`config.mk`:
```
export PLATFORM = ihp-sg13g2
export DESIGN_NAME = tube_scan_ctrl
export DESIGN_NICKNAME = d
export VERILOG_FILES = /design/src/rtl/tube_scan_ctrl_pkg.sv /design/src/rtl/tube_seg_decode.sv /design/src/rtl/tube_scan_ctrl.sv
export SDC_FILE = /design/constraint.sdc
export NUM_CORES = 1
export LEC_CHECK = 0
export BUFFER_PORTS_ARGS = -buffer_cell sg13g2_buf_2
export CORE_MARGIN = 20
export CORE_UTILIZATION = 39
export CTS_CLUSTER_DIAMETER = 100
export CTS_CLUSTER_SIZE = 5
export DETAILED_ROUTE_END_ITERATION = 16
export GPL_ROUTABILITY_DRIVEN = 0
export PLACE_DENSITY_LB_ADDON = 0.05
export SETUP_SLACK_MARGIN = 0.4
export SLEW_MARGIN = 10
export SYNTH_ARGS = -nofsm -noshare
export SYNTH_HDL_FRONTEND = slang
export SYNTH_SLANG_ARGS = --single-unit
export TNS_END_PERCENT = 10
```
`constraint.sdc`:
```
create_clock -name clk -period 1.9 [get_ports clk]
set_input_delay 0.095 -clock clk [delete_from_list [all_inputs] [get_ports clk]]
set_output_delay 0.095 -clock clk [all_outputs]
set_load 0.05 [all_outputs]
```
`src/rtl/tube_scan_ctrl_pkg.sv`:
```
`default_nettype none
// ============================================================================
// Module : tube_scan_ctrl_pkg
// Brief  : Register map, CTRL field positions and scan FSM states shared by
//          the tube scan controller and its sub-blocks.
// Rev    : 1.0 - initial release
// ============================================================================
package tube_scan_ctrl_pkg;

  localparam logic [1:0] TUBE_ADDR_STG_LO = 2'd0;
  localparam logic [1:0] TUBE_ADDR_STG_HI = 2'd1;
  localparam logic [1:0] TUBE_ADDR_CTRL   = 2'd2;
  localparam logic [1:0] TUBE_ADDR_STATUS = 2'd3;

  localparam int CTRL_BIT_EN  = 0;
  localparam int CTRL_BIT_LZB = 1;
  localparam int CTRL_DP_LSB  = 8;

  localparam logic [7:0] TUBE_ALL_OFF = 8'hFF;

  typedef enum logic [1:0] {
    ST_IDLE  = 2'd0,
    ST_BLANK = 2'd1,
    ST_SHOW  = 2'd2
  } tube_state_e;

endpackage
`default_nettype wire

```
`src/rtl/tube_seg_decode.sv`:
```
`default_nettype none
// ============================================================================
// Module : tube_seg_decode
// Brief  : Hex nibble to active-low seven-segment pattern, bit order g..a.
// Rev    : 1.0 - initial release
// ============================================================================
module tube_seg_decode (
  input  logic [3:0] i_hex,
  output logic [6:0] o_seg
);

  always_comb begin
    o_seg = 7'h7F;
    unique case (i_hex)
      4'h0: o_seg = 7'h40;
      4'h1: o_seg = 7'h79;
      4'h2: o_seg = 7'h24;
      4'h3: o_seg = 7'h30;
      4'h4: o_seg = 7'h19;
      4'h5: o_seg = 7'h12;
      4'h6: o_seg = 7'h02;
      4'h7: o_seg = 7'h78;
      4'h8: o_seg = 7'h00;
      4'h9: o_seg = 7'h10;
      4'hA: o_seg = 7'h08;
      4'hB: o_seg = 7'h03;
      4'hC: o_seg = 7'h46;
      4'hD: o_seg = 7'h21;
      4'hE: o_seg = 7'h06;
      4'hF: o_seg = 7'h0E;
    endcase
  end

endmodule
`default_nettype wire

```
`src/rtl/tube_scan_ctrl.sv`:
```
`default_nettype none
// ============================================================================
// Module : tube_scan_ctrl
// Brief  : 8-digit tube scanner with blank gap, staged digit registers that
//          commit at frame wrap, leading-zero blanking and dp mask.
// Rev    : 1.0 - initial release
// ============================================================================
module tube_scan_ctrl
  import tube_scan_ctrl_pkg::*;
#(
  parameter int CPU_WIDTH = 16,
  parameter int SCAN_DIV  = 50000,
  parameter int BLANK_CYC = 500
) (
  input  logic                 clk,
  input  logic                 rst_n,
  input  logic                 wr_en,
  input  logic                 rd_en,
  input  logic [1:0]           addr,
  input  logic [CPU_WIDTH-1:0] wdata,
  output logic [CPU_WIDTH-1:0] rdata,
  output logic [7:0]           tube_en,
  output logic [7:0]           seg_led,
  output logic                 frame_pulse
);

  localparam int CNT_W = $clog2(SCAN_DIV);
  localparam logic [CNT_W-1:0] C_BLANK_LAST = CNT_W'(BLANK_CYC - 1);
  localparam logic [CNT_W-1:0] C_SHOW_LAST  = CNT_W'(SCAN_DIV - BLANK_CYC - 1);

  tube_state_e            r_state, w_state_nxt;
  logic [2:0]             r_idx, w_idx_nxt;
  logic [CNT_W-1:0]       r_cnt, w_cnt_nxt;
  logic [CPU_WIDTH-1:0]   r_stg_lo, r_stg_hi, r_ctrl;
  logic [CPU_WIDTH-1:0]   w_stg_lo_nxt, w_stg_hi_nxt;
  logic [2*CPU_WIDTH-1:0] r_live;
  logic [7:0]             r_frame_cnt;
  logic                   w_en, w_wrap, w_blank_digit;
  logic [7:0]             w_lz, w_dp_mask;
  logic [3:0]             w_nib;
  logic [6:0]             w_seg;

  assign w_en      = r_ctrl[CTRL_BIT_EN];
  assign w_dp_mask = r_ctrl[CTRL_DP_LSB +: 8];

  // Same-cycle staging writes are folded in so a write on the commit cycle lands in LIVE.
  assign w_stg_lo_nxt = (wr_en && addr == TUBE_ADDR_STG_LO) ? wdata : r_stg_lo;
  assign w_stg_hi_nxt = (wr_en && addr == TUBE_ADDR_STG_HI) ? wdata : r_stg_hi;

  always_comb begin
    w_state_nxt = r_state;
    w_idx_nxt   = r_idx;
    w_cnt_nxt   = r_cnt;
    w_wrap      = 1'b0;
    if (!w_en) begin
      w_state_nxt = ST_IDLE;
      w_idx_nxt   = 3'd0;
      w_cnt_nxt   = '0;
    end else begin
      unique case (r_state)
        ST_IDLE: begin
          w_state_nxt = ST_BLANK;
          w_cnt_nxt   = '0;
        end
        ST_BLANK: begin
          if (r_cnt == C_BLANK_LAST) begin
            w_state_nxt = ST_SHOW;
            w_cnt_nxt   = '0;
          end else begin
            w_cnt_nxt = r_cnt + CNT_W'(1);
          end
        end
        ST_SHOW: begin
          if (r_cnt == C_SHOW_LAST) begin
            w_state_nxt = ST_BLANK;
            w_cnt_nxt   = '0;
            w_idx_nxt   = r_idx + 3'd1;
            w_wrap      = (r_idx == 3'd7);
          end else begin
            w_cnt_nxt = r_cnt + CNT_W'(1);
          end
        end
        default: w_state_nxt = ST_IDLE;
      endcase
    end
  end

  always_ff @(posedge clk or negedge rst_n) begin
    if (!rst_n) begin
      r_state <= ST_IDLE;
      r_idx   <= 3'd0;
      r_cnt   <= '0;
    end else begin
      r_state <= w_state_nxt;
      r_idx   <= w_idx_nxt;
      r_cnt   <= w_cnt_nxt;
    end
  end

  always_ff @(posedge clk or negedge rst_n) begin
    if (!rst_n) begin
      r_stg_lo    <= '0;
      r_stg_hi    <= '0;
      r_ctrl      <= '0;
      r_live      <= '0;
      r_frame_cnt <= 8'd0;
    end else begin
      r_stg_lo <= w_stg_lo_nxt;
      r_stg_hi <= w_stg_hi_nxt;
      if (wr_en && addr == TUBE_ADDR_CTRL) r_ctrl <= wdata;
      if (w_wrap) begin
        r_live      <= {w_stg_hi_nxt, w_stg_lo_nxt};
        r_frame_cnt <= r_frame_cnt + 8'd1;
      end
    end
  end

  // w_lz[k] is set when LIVE digits 7..k are all zero.
  always_comb begin
    w_lz    = 8'h00;
    w_lz[7] = (r_live[31:28] == 4'd0);
    for (int k = 6; k >= 0; k--) begin
      w_lz[k] = w_lz[k+1] && (r_live[k*4 +: 4] == 4'd0);
    end
  end

  assign w_nib         = r_live[{r_idx, 2'b00} +: 4];
  assign w_blank_digit = r_ctrl[CTRL_BIT_LZB] && (r_idx != 3'd0) && w_lz[r_idx];

  tube_seg_decode u_seg_decode (
    .i_hex (w_nib),
    .o_seg (w_seg)
  );

  always_comb begin
    tube_en = TUBE_ALL_OFF;
    seg_led = TUBE_ALL_OFF;
    if (r_state == ST_SHOW) begin
      tube_en = ~(8'd1 << r_idx);
      seg_led = {~w_dp_mask[r_idx], (w_blank_digit ? 7'h7F : w_seg)};
    end
  end

  assign frame_pulse = w_wrap;

  always_comb begin
    rdata = '0;
    if (rd_en) begin
      unique case (addr)
        TUBE_ADDR_STG_LO: rdata = r_stg_lo;
        TUBE_ADDR_STG_HI: rdata = r_stg_hi;
        TUBE_ADDR_CTRL:   rdata = r_ctrl;
        TUBE_ADDR_STATUS: rdata = {r_frame_cnt, 4'd0, (r_state == ST_SHOW), r_idx};
      endcase
    end
  end

endmodule
`default_nettype wire

```
==> run_results.csv, run 1 <==
group,metric,value,unit
sta,fin_crit_sh,0.912,
global_route,grt_use_total,0.0677,
cells_and_area,area_growth,16.0,%
clock_tree,clk_pin_slew_worst_paths,30,ps
global_route,grt_pass1_vias,4399,
sta,slew_headroom,0.842,
detailed_routing,dr.pass1.iters,4,
detailed_routing,wl_per_cell,34.2,microns
sta,fmax,577,MHz
synthesis,synthCells,487,
critical_path,path_depth,8,
clock_tree,root_buffer,"buf_8",
placed_design,dp_hpwl,16.0,mm
critical_path,critPathRequiredTime,1800,ps
critical_path,critical_path_class,"reg2out",
hold_path,whs_path_depth,2,
sta,finalMaxSlewViolations,0,
floorplanning,fp.dieW,204,microns
pwr,power,5.85,mW
clock_tree,cts_sinks,109,
global_route,overflow,0,
global_route,grt_max_degree,17,
hold_path,hp-class,"in2reg",
detailed_routing,num_vias,4055,
sta,fin_setup_tns,0,ps
floorplanning,rows,42,
sta,whs,21.0,ps
pwr,ir_worst_vdd,3.35,mV
pwr,cellPowerDensity,479,mW/mm^2
sta,drv_fanout,1,
sta,rsz0062_at_grt,"true",
cells_and_area,fin_nets,630,
synthesis,seq_area_frac_synth,0.508,
synthesis,synth_nets,509,
pwr,leakage,940,nW
detailed_routing,first_iter_violations,164,
clock_tree,tritoncts,"done",
sta,max_slew.worst_pin.slew,396,ps
synthesis,synth_area_leader_cell,"dfrbpq_1",
synthesis,yosysMostFrequentCell,"dfrbpq_1",
floorplanning,dieArea,0.0417,sq mm
critical_path,rrSetupSlack,430,ps
synthesis,ys_top_cells_by_area,"dfrbpq_1, mux2_1, mux4_1, buf_8, nor2_1",
critical_path,path_max_fanout,8,
clock_tree,cts.path.max_buffers,2,
sta,setup-violations-final,0,
synthesis,syn-cell-area,0.0105,sq mm
clock_tree,cts_buffers,17,
cells_and_area,utilization,0.470,
critical_path,crit_slowest_cell,"mux4_1",
critical_path,cp_num_buf_inv,3,
synthesis,synth_common_cells,"dfrbpq_1, mux2_1, nor2_1, nand2_1, and2_1",
synthesis,yosys_warnings,1,
sta,fin_worst_skew,5.60,ps
detailed_routing,routed_wl,20.8,mm
global_route,antenna_found_initial,0,
critical_path,worstPathCellList,"buf_8, mux2_1, mux4_1, buf_2, and2_1, o21ai_1, nand3_1, buf_8",
detailed_routing,remaining_drc_errors,0,
clock_tree,h-tree-depth,4,
critical_path,cp_top_family,"multiplexers",
floorplanning,io_pins,55,
hold_path,min_to,"r_ctrl[8]",
synthesis,avgSynthCellArea,21.6,sq um
detailed_routing,viasPerCell,6.66,
placed_design,portBuffers,54,
critical_path,crit_path_start_kind,"register",
sta,min_period,1730,ps
floorplanning,die_h,204,microns
synthesis,ys.flop_type,"dfrbpq_1",
critical_path,endpoint_kind,"primary output",
critical_path,worstReg2RegEnd,"r_live[31]",
synthesis,synth_top_area_share,0.508,
status,status,"complete, but fails checks",
sta,finalHoldViolCount,0,
critical_path,timing.rr.start,"r_idx[0]",
floorplanning,coreArea,0.0260,sq mm
status,violations,"fanout limit",
synthesis,synth_seq_cells,109,
critical_path,crit_path_frequent_cell,"buf_8",
job,cap_violations,0,
global_route,grt_pass1_wl,31.8,mm
critical_path,cp.arrival,1640,ps
critical_path,r2r.worst_path.cells,7,
synthesis,ys_types,35,
cells_and_area,drive_gt1_frac,0.171,
floorplanning,taps,0,
critical_path,max_stage_delay,280,ps
detailed_routing,antenna_left,0,
floorplanning,initial_utilization,0.405,
clock_tree,insertion_delay,300,ps
cells_and_area,num_antenna_cells,0,
hold_path,min_from,"wdata[8]",
## worst max path at each step
stage / from / to / slack (ps)
5_1_grt: r_idx[1] / seg_led[1] / 30
3_3_place_gp: r_idx[0] / seg_led[0] / 300
2_1_floorplan: r_idx[1] / seg_led[5] / 440
6_report: r_idx[1] / seg_led[1] / 170
4_1_cts: r_idx[1] / seg_led[1] / 170
3_5_place_dp: r_idx[0] / seg_led[0] / 220
## logic make-up (layout without fill, tap and decap cells)
| family | count (synthesis) | count (layout) | share of synthesized area |
|---|---|---|---|
| mux | 116 | 116 | 0.234 |
| compound gates | 29 | 29 | 0.0274 |
| simple gates | 160 | 160 | 0.140 |
| xor+xnor | 26 | 26 | 0.0359 |
| buf+inv | 47 | 169 | 0.0543 |
| flops | 109 | 109 | 0.508 |
## state kept, by name, indices dropped and copies added, names as in the netlist
register / cells
r_cnt: 16
r_ctrl: 16
r_frame_cnt: 8
r_idx: 3
r_live: 32
r_state: 2
r_stg_hi: 16
r_stg_lo: 16
## per-stage QoR
step / instance area, sq um / instances / setup slack, ps
after floorplan: 10500 / 487 / 438
after global placement: 10900 / 558 / 295
after detailed placement: 10900 / 558 / 225
after CTS: 12100 / 604 / 168
after global routing: 12200 / 609 / 30.5
final: 12200 / 609 / 167
## placed cells by master, fill, tap and decap left out, types with 2 or more instances in the layout
cell type      instances
a21oi_1                4
a21oi_2                2
a221oi_1               2
a22oi_1                8
and2_1                23
and3_1                 3
and4_1                 2
buf_1                 51
buf_16                16
buf_2                 57
buf_4                  5
buf_8                  9
dfrbpq_1             107
dfrbpq_2               2
dlygate4sd3_1         14
inv_1                 16
mux2_1                98
mux4_1                18
nand2_1               28
nand2b_1              13
nand2b_2               3
nand3_1               12
nand3b_1               2
nand4_1                9
nor2_1                31
nor2b_1                9
nor3_1                 3
nor3_2                 4
nor4_1                 7
nor4_2                 2
o21ai_1               13
or2_1                  2
or3_1                  3
xnor2_1               13
xor2_1                13
## timing repair
item,CTS,global route
pin swaps,3,2
hold buffers,14,0
hold endpoints to repair,14,0
setup buffers,12,5
endpoints found under the setup margin,36,48
gates resized for setup,27,7
## per-layer routing
layer | global-route usage | wire [microns] | share of wire | vias to the layer above
Metal5 | 0 | 97 | 0.0047 | -
Metal4 | 0.000211 | 251 | 0.012 | 7
Metal3 | 0.112 | 9400 | 0.45 | 62
Metal2 | 0.165 | 11100 | 0.53 | 1919
Metal1 | - | - | - | 2067
## power breakdown
| group | internal, mW | switching [mW] | total [mW] |
|---|---|---|---|
| logic | 0.245 | 0.262 | 0.507 |
| clock network | 1.27 | 0.658 | 1.93 |
| registers | 3.34 | 0.0804 | 3.42 |
## final cells by class
cell class                 count  area, sq um
fill                        1484        13800
sequential                   109         5340
multi-input combinational    331         4640
timing repair buffer         135         1380
clock buffer                  17          749
inverter                      14         78.0
clock inverter                 3         16.3
No activity file was read; power rests on OpenSTA's default activity.
==> inputs of run 2 (changes only) <==
==> constraint.sdc (replaced) <==
create_clock -name clk -period 1.9 [get_ports clk]
set_input_delay 0.285 -clock clk [delete_from_list [all_inputs] [get_ports clk]]
set_output_delay 0.285 -clock clk [all_outputs]
set_load 0.05 [all_outputs]
==> run 2 against run 1 <==
- the flow still finishes with violations (fanout limit)
- die area stayed put
- largest power group unchanged
- via count is 3.6% lower
- critical endpoint is now seg_led[3]
- first-iteration DRC count is 6.7% higher
==> run_results.csv, run 2 (same netlist as run 1, synthesis figures left out) <==
group,metric,value,unit
pwr,clkPwrFrac,0.328,
critical_path,critical_path_class,"reg2out",
detailed_routing,wl_per_cell,34.3,microns
sta,slew_headroom,0.873,
critical_path,cp_top_family,"multiplexers",
placed_design,dp_cells,565,
floorplanning,dieArea,0.0417,sq mm
placed_design,dpl_worst_slack,115,ps
floorplanning,die_h,204,microns
sta,whs,196,ps
cells_and_area,final_area,0.0120,sq mm
detailed_routing,wl_metal4,189,microns
detailed_routing,wl_metal2,10.8,mm
detailed_routing,remaining_drc_errors,0,
detailed_routing,viasPerCell,6.54,
critical_path,cp_num_buf_inv,3,
global_route,grt_pass1_vias,4303,
detailed_routing,routed_wl,20.5,mm
cells_and_area,regMostFlops,"r_live",
critical_path,critPathRequiredTime,1620,ps
cells_and_area,largest_reg_flops,32,
global_route,overflow,0,
global_route,grt_pass1_wl,31.2,mm
status,status,"complete, but fails checks",
detailed_routing,dr_wl_metal3,9.59,mm
cells_and_area,area_growth,14.5,%
cells_and_area,utilization,0.464,
floorplanning,initial_utilization,0.405,
detailed_routing,dr.pass1.iters,4,
pwr,p_switching,0.988,mW
pwr,p_int,4.83,mW
pwr,switching_share,0.170,
pwr,leakage,945,nW
clock_tree,cts.path.max_buffers,2,
clock_tree,clk_pin_slew_worst_paths,30,ps
cells_and_area,drive_gt1_frac,0.192,
critical_path,max_stage_delay,260,ps
detailed_routing,num_vias,3908,
clock_tree,tritoncts,"done",
floorplanning,fp.dieW,204,microns
pwr,ir_worst_vdd,5.77,mV
sta,max_slew.worst_pin.slew,318,ps
global_route,grt_max_degree,17,
floorplanning,taps,0,
sta,fmax,528,MHz
cells_and_area,final_cell_mix,"dfrbpq_1, mux2_1, buf_2, buf_1",
floorplanning,coreArea,0.0260,sq mm
sta,fin_worst_skew,4.71,ps
status,violations,"fanout limit",
pwr,pwr-share-comb,0.085,
cells_and_area,num_antenna_cells,0,
sta,fin_ws,4.62,ps
detailed_routing,first_iter_violations,175,
cells_and_area,mostFrequentLayoutCell,"dfrbpq_1",
sta,fin_setup_tns,0,ps
detailed_routing,antenna_left,0,
clock_tree,h-tree-depth,4,
sta,finalMaxSlewViolations,0,
pwr,power.sequential.fraction,0.588,
clock_tree,cts_buffers,17,
critical_path,endpoint_kind,"primary output",
critical_path,worstPathCellList,"buf_4, mux2_1, mux4_1, buf_2, nand2b_1, o21ai_1, a22oi_1, nand2_1, buf_8",
sta,fin_crit_sh,0.998,
global_route,antenna_found_initial,0,
pwr,power,5.82,mW
cells_and_area,final_cell_count_no_fill,598,
clock_tree,cts_sinks,109,
sta,setup-violations-final,0,
sta,min_period,1900,ps
critical_path,path_max_fanout,5,
sta,rsz0062_at_grt,"true",
placed_design,portBuffers,54,
job,cap_violations,0,
global_route,grt_use_total,0.0664,
critical_path,crit_path_start_kind,"register",
floorplanning,io_pins,55,
hold_path,hp-class,"in2reg",
clock_tree,root_buffer,"buf_8",
clock_tree,postCtsHoldBufs,0,
clock_tree,insertion_delay,300,ps
cells_and_area,fin_nets,619,
sta,drv_fanout,1,
sta,finalHoldViolCount,0,
placed_design,dp_hpwl,16.3,mm
pwr,cellPowerDensity,483,mW/mm^2
floorplanning,rows,42,
placed_design,placed_area,0.0110,sq mm
critical_path,crit_slowest_cell,"mux4_1",
critical_path,cp.arrival,1610,ps
-- run 2: cell types whose count changed in the layout (fill, tap and decap cells not counted), moves of 3 or more --
cell,previous run,this run
dlygate4sd3_1,14,0
buf_1,51,44
buf_4,5,12
buf_2,57,61
nor2_1,31,28
nor2_2,0,3
-- run 2: metal layers --
layer / track usage / part of all wire
Metal4: 0 / 0.0092
Metal2: 0.156 / 0.52
Metal3: 0.114 / 0.47
Metal5: 0 / 0
-- run 2: final timing paths --
| path | cells after the start | startpoint | end | slack [ps] |
|---|---|---|---|---|
| hold / removal | 2 | wdata[7] | r_ctrl[7] | 200 |
| min in group asynchronous | 1 | rst_n | r_ctrl[7] | 210 |
| max in group asynchronous | 3 | rst_n | r_cnt[10] | 1150 |
| setup reg to reg | 7 | r_idx[1] | r_live[17] | 360 |
| setup / recovery | 9 | r_idx[1] | seg_led[3] | 5 |
| hold reg to reg | 1 | r_frame_cnt[4] | r_frame_cnt[4] | 290 |
-- run 2: final cells by class --
class	instances	area, sq um
flip-flops and latches	109	5340
clock inverters	3	16.3
inverters	14	81.6
fillers	1511	13900
multi-input cells	331	4640
repair buffers	124	1210
clock buffers	17	749
-- run 2: worst reg2reg max path, stage delays in order, from the launching register on --
cell and delay, ps:
dfrbpq_2 220, buf_4 130, buf_1 140, nand4_1 240, nor4_2 220, buf_4 170, buf_4 140, mux2_1 170
-- run 2: power groups by stage --
stage / sequential, mW / combinational (mW) / clock [mW]
after floorplan: 3.42 / 0.349 / 0
after global placement: 3.45 / 0.498 / 0
after detailed placement: 3.45 / 0.497 / 0
after CTS: 3.42 / 0.501 / 1.95
after global routing: 3.44 / 0.536 / 2.02
final: 3.42 / 0.492 / 1.91
-- run 2: repair_timing --
action / in CTS / in global routing
setup buffers: 12 / 1
setup endpoints to repair: 57 / 62
pin swaps: 8 / 6
gates resized for setup: 31 / 17
==> inputs of run 3 (changes only) <==
--- a/config.mk
+++ b/config.mk
@@ -6,6 +6,7 @@
 export NUM_CORES = 1
 export LEC_CHECK = 0
 export BUFFER_PORTS_ARGS = -buffer_cell sg13g2_buf_2
+export CORE_ASPECT_RATIO = 0.6
 export CORE_MARGIN = 20
 export CORE_UTILIZATION = 39
 export CTS_CLUSTER_DIAMETER = 100
==> run 3 against run 2 <==
- the run ends with fanout limit, setup timing unresolved
- worst hold slack got worse by 1.6 ps
- fmax down 1.4%
- sequential power barely moved
- clock power hardly changed
- clock-buffer cell count unchanged
- global-route usage increased by 0.30 points
- combinational power about the same
- via count grew 1.8%
- critical endpoint is now seg_led[6]
- highest routed layer is now Metal5
==> run_results.csv, run 3 (same netlist as run 1, synthesis figures left out) <==
group,metric,value,unit
cells_and_area,final_area,0.0121,sq mm
critical_path,critPathRequiredTime,1620,ps
floorplanning,fp.dieW,252,microns
cells_and_area,drive_gt1_frac,0.194,
clock_tree,root_buffer,"buf_8",
detailed_routing,wl_per_cell,36.5,microns
clock_tree,h-tree-depth,4,
placed_design,placed_area,0.0109,sq mm
critical_path,endpoint_kind,"primary output",
global_route,grt_pass1_wl,32.9,mm
cells_and_area,mostFrequentLayoutCell,"dfrbpq_1",
status,violations,"fanout limit, setup timing",
clock_tree,cts_sinks,109,
critical_path,crit_path_start_kind,"register",
cells_and_area,regMostFlops,"r_live",
critical_path,critical_path_class,"reg2out",
global_route,grt_pass1_vias,4481,
detailed_routing,dr.pass1.iters,5,
sta,whs,194,ps
critical_path,crit_path_start,"r_idx[1]",
cells_and_area,num_antenna_cells,0,
floorplanning,coreArea,0.0256,sq mm
job,cap_violations,0,
sta,finalMaxSlewViolations,0,
global_route,grt_use_total,0.0694,
cells_and_area,n_fill_cell,1462,
floorplanning,taps,0,
hold_path,min_from,"wdata[2]",
sta,fin_crit_sh,1.01,
floorplanning,die_h,167,microns
floorplanning,rows,32,
floorplanning,dieArea,0.0421,sq mm
global_route,overflow,0,
sta,fmax,520,MHz
detailed_routing,routed_wl,21.8,mm
hold_path,whs_path_depth,2,
critical_path,r2r.worst_path.cells,6,
critical_path,path_max_fanout,6,
cells_and_area,multiInputGateArea,0.00464,sq mm
global_route,antenna_found_initial,0,
detailed_routing,remaining_drc_errors,0,
cells_and_area,final_cell_mix,"dfrbpq_1, mux2_1, buf_2, buf_1, nor2_1",
critical_path,timing.rr.start,"r_cnt[11]",
pwr,ir_worst_vdd,3.93,mV
clock_tree,cts.path.max_buffers,2,
sta,drv_fanout,1,
hold_path,hp-class,"in2reg",
global_route,grt_max_degree,17,
clock_tree,clk_pin_slew_worst_paths,30,ps
detailed_routing,viasPerCell,6.66,
pwr,leakage,927,nW
clock_tree,tritoncts,"done",
detailed_routing,antenna_left,0,
clock_tree,postCtsHoldBufs,0,
sta,rsz0062_at_grt,"true",
detailed_routing,first_iter_violations,106,
floorplanning,initial_utilization,0.411,
sta,fin_worst_skew,6.78,ps
detailed_routing,num_vias,3978,
clock_tree,insertion_delay,300,ps
placed_design,dpl_worst_slack,75.6,ps
cells_and_area,largest_reg_flops,32,
cells_and_area,area_growth,14.6,%
clock_tree,cts_buffers,17,
sta,min_period,1920,ps
cells_and_area,seq_area,0.00535,sq mm
sta,finalHoldViolCount,0,
floorplanning,io_pins,55,
status,status,"complete, but fails checks",
sta,slew_headroom,0.857,
sta,setup-violations-final,4,
sta,fin_ws,-22.8,ps
placed_design,portBuffers,54,
cells_and_area,fin_nets,618,
pwr,cellPowerDensity,485,mW/mm^2
pwr,power,5.85,mW
placed_design,dp_hpwl,17.1,mm
sta,max_slew.worst_pin.slew,358,ps
critical_path,cp.arrival,1640,ps
run 3: cell types whose count changed in the layout (fill, tap and decap cells not counted), sizes merged:
cell	delta
buf	-1
run 3: path summary, 6_finish.rpt:
kind / to / slack (ps)
max reg2reg: r_frame_cnt[4] / 450
min in group asynchronous: r_stg_hi[12] / 380
max: seg_led[6] / -20
min: r_ctrl[2] / 190
max in group asynchronous: r_cnt[2] / 1140
min reg2reg: r_frame_cnt[7] / 300
run 3: stage by stage:
step | setup TNS (ps) | instances | util
after floorplan | 0 | 487 | -
after global placement | 0 | 561 | 0.427
after detailed placement | 0 | 561 | 0.427
after CTS | -22.3 | 595 | 0.468
after global routing | -654 | 597 | 0.471
final | -45.6 | 597 | 0.471
run 3: layout make-up:
cell class	count	share of cell area
clock buffer	17	0.0622
clock inverter	3	0.00135
inverter	14	0.00692
multi-input combinational	331	0.385
sequential	109	0.444
timing repair buffer	123	0.101
run 3: critical path: stages, from the launching register on:
cell      delay, ps
dfrbpq_2        230
buf_2           110
mux2_1          180
mux4_1          250
buf_1           110
nand2b_2         60
mux2_1          100
nand2b_1         70
nand3_1         110
buf_8           130
run 3: power by group:
group / internal, mW / switching (mW)
Combinational: 0.230 / 0.261
Clock: 1.27 / 0.673
Sequential: 3.34 / 0.0806
Total: 4.83 / 1.01
run 3: per-layer routing:
metal / vias to the layer above / wire (microns) / global-route usage
Metal5: - / 28 / 0
Metal4: 2 / 222 / 0.00135
Metal3: 36 / 11900 / 0.137
Metal1: 2046 / - / -
Metal2: 1894 / 9610 / 0.138
run 3: what timing repair did:
item                                    in CTS  in global routing
endpoints found under the setup margin      43                 46
setup buffers                               14                  2
pin swaps                                    7                  8
resized for setup                           32                 12
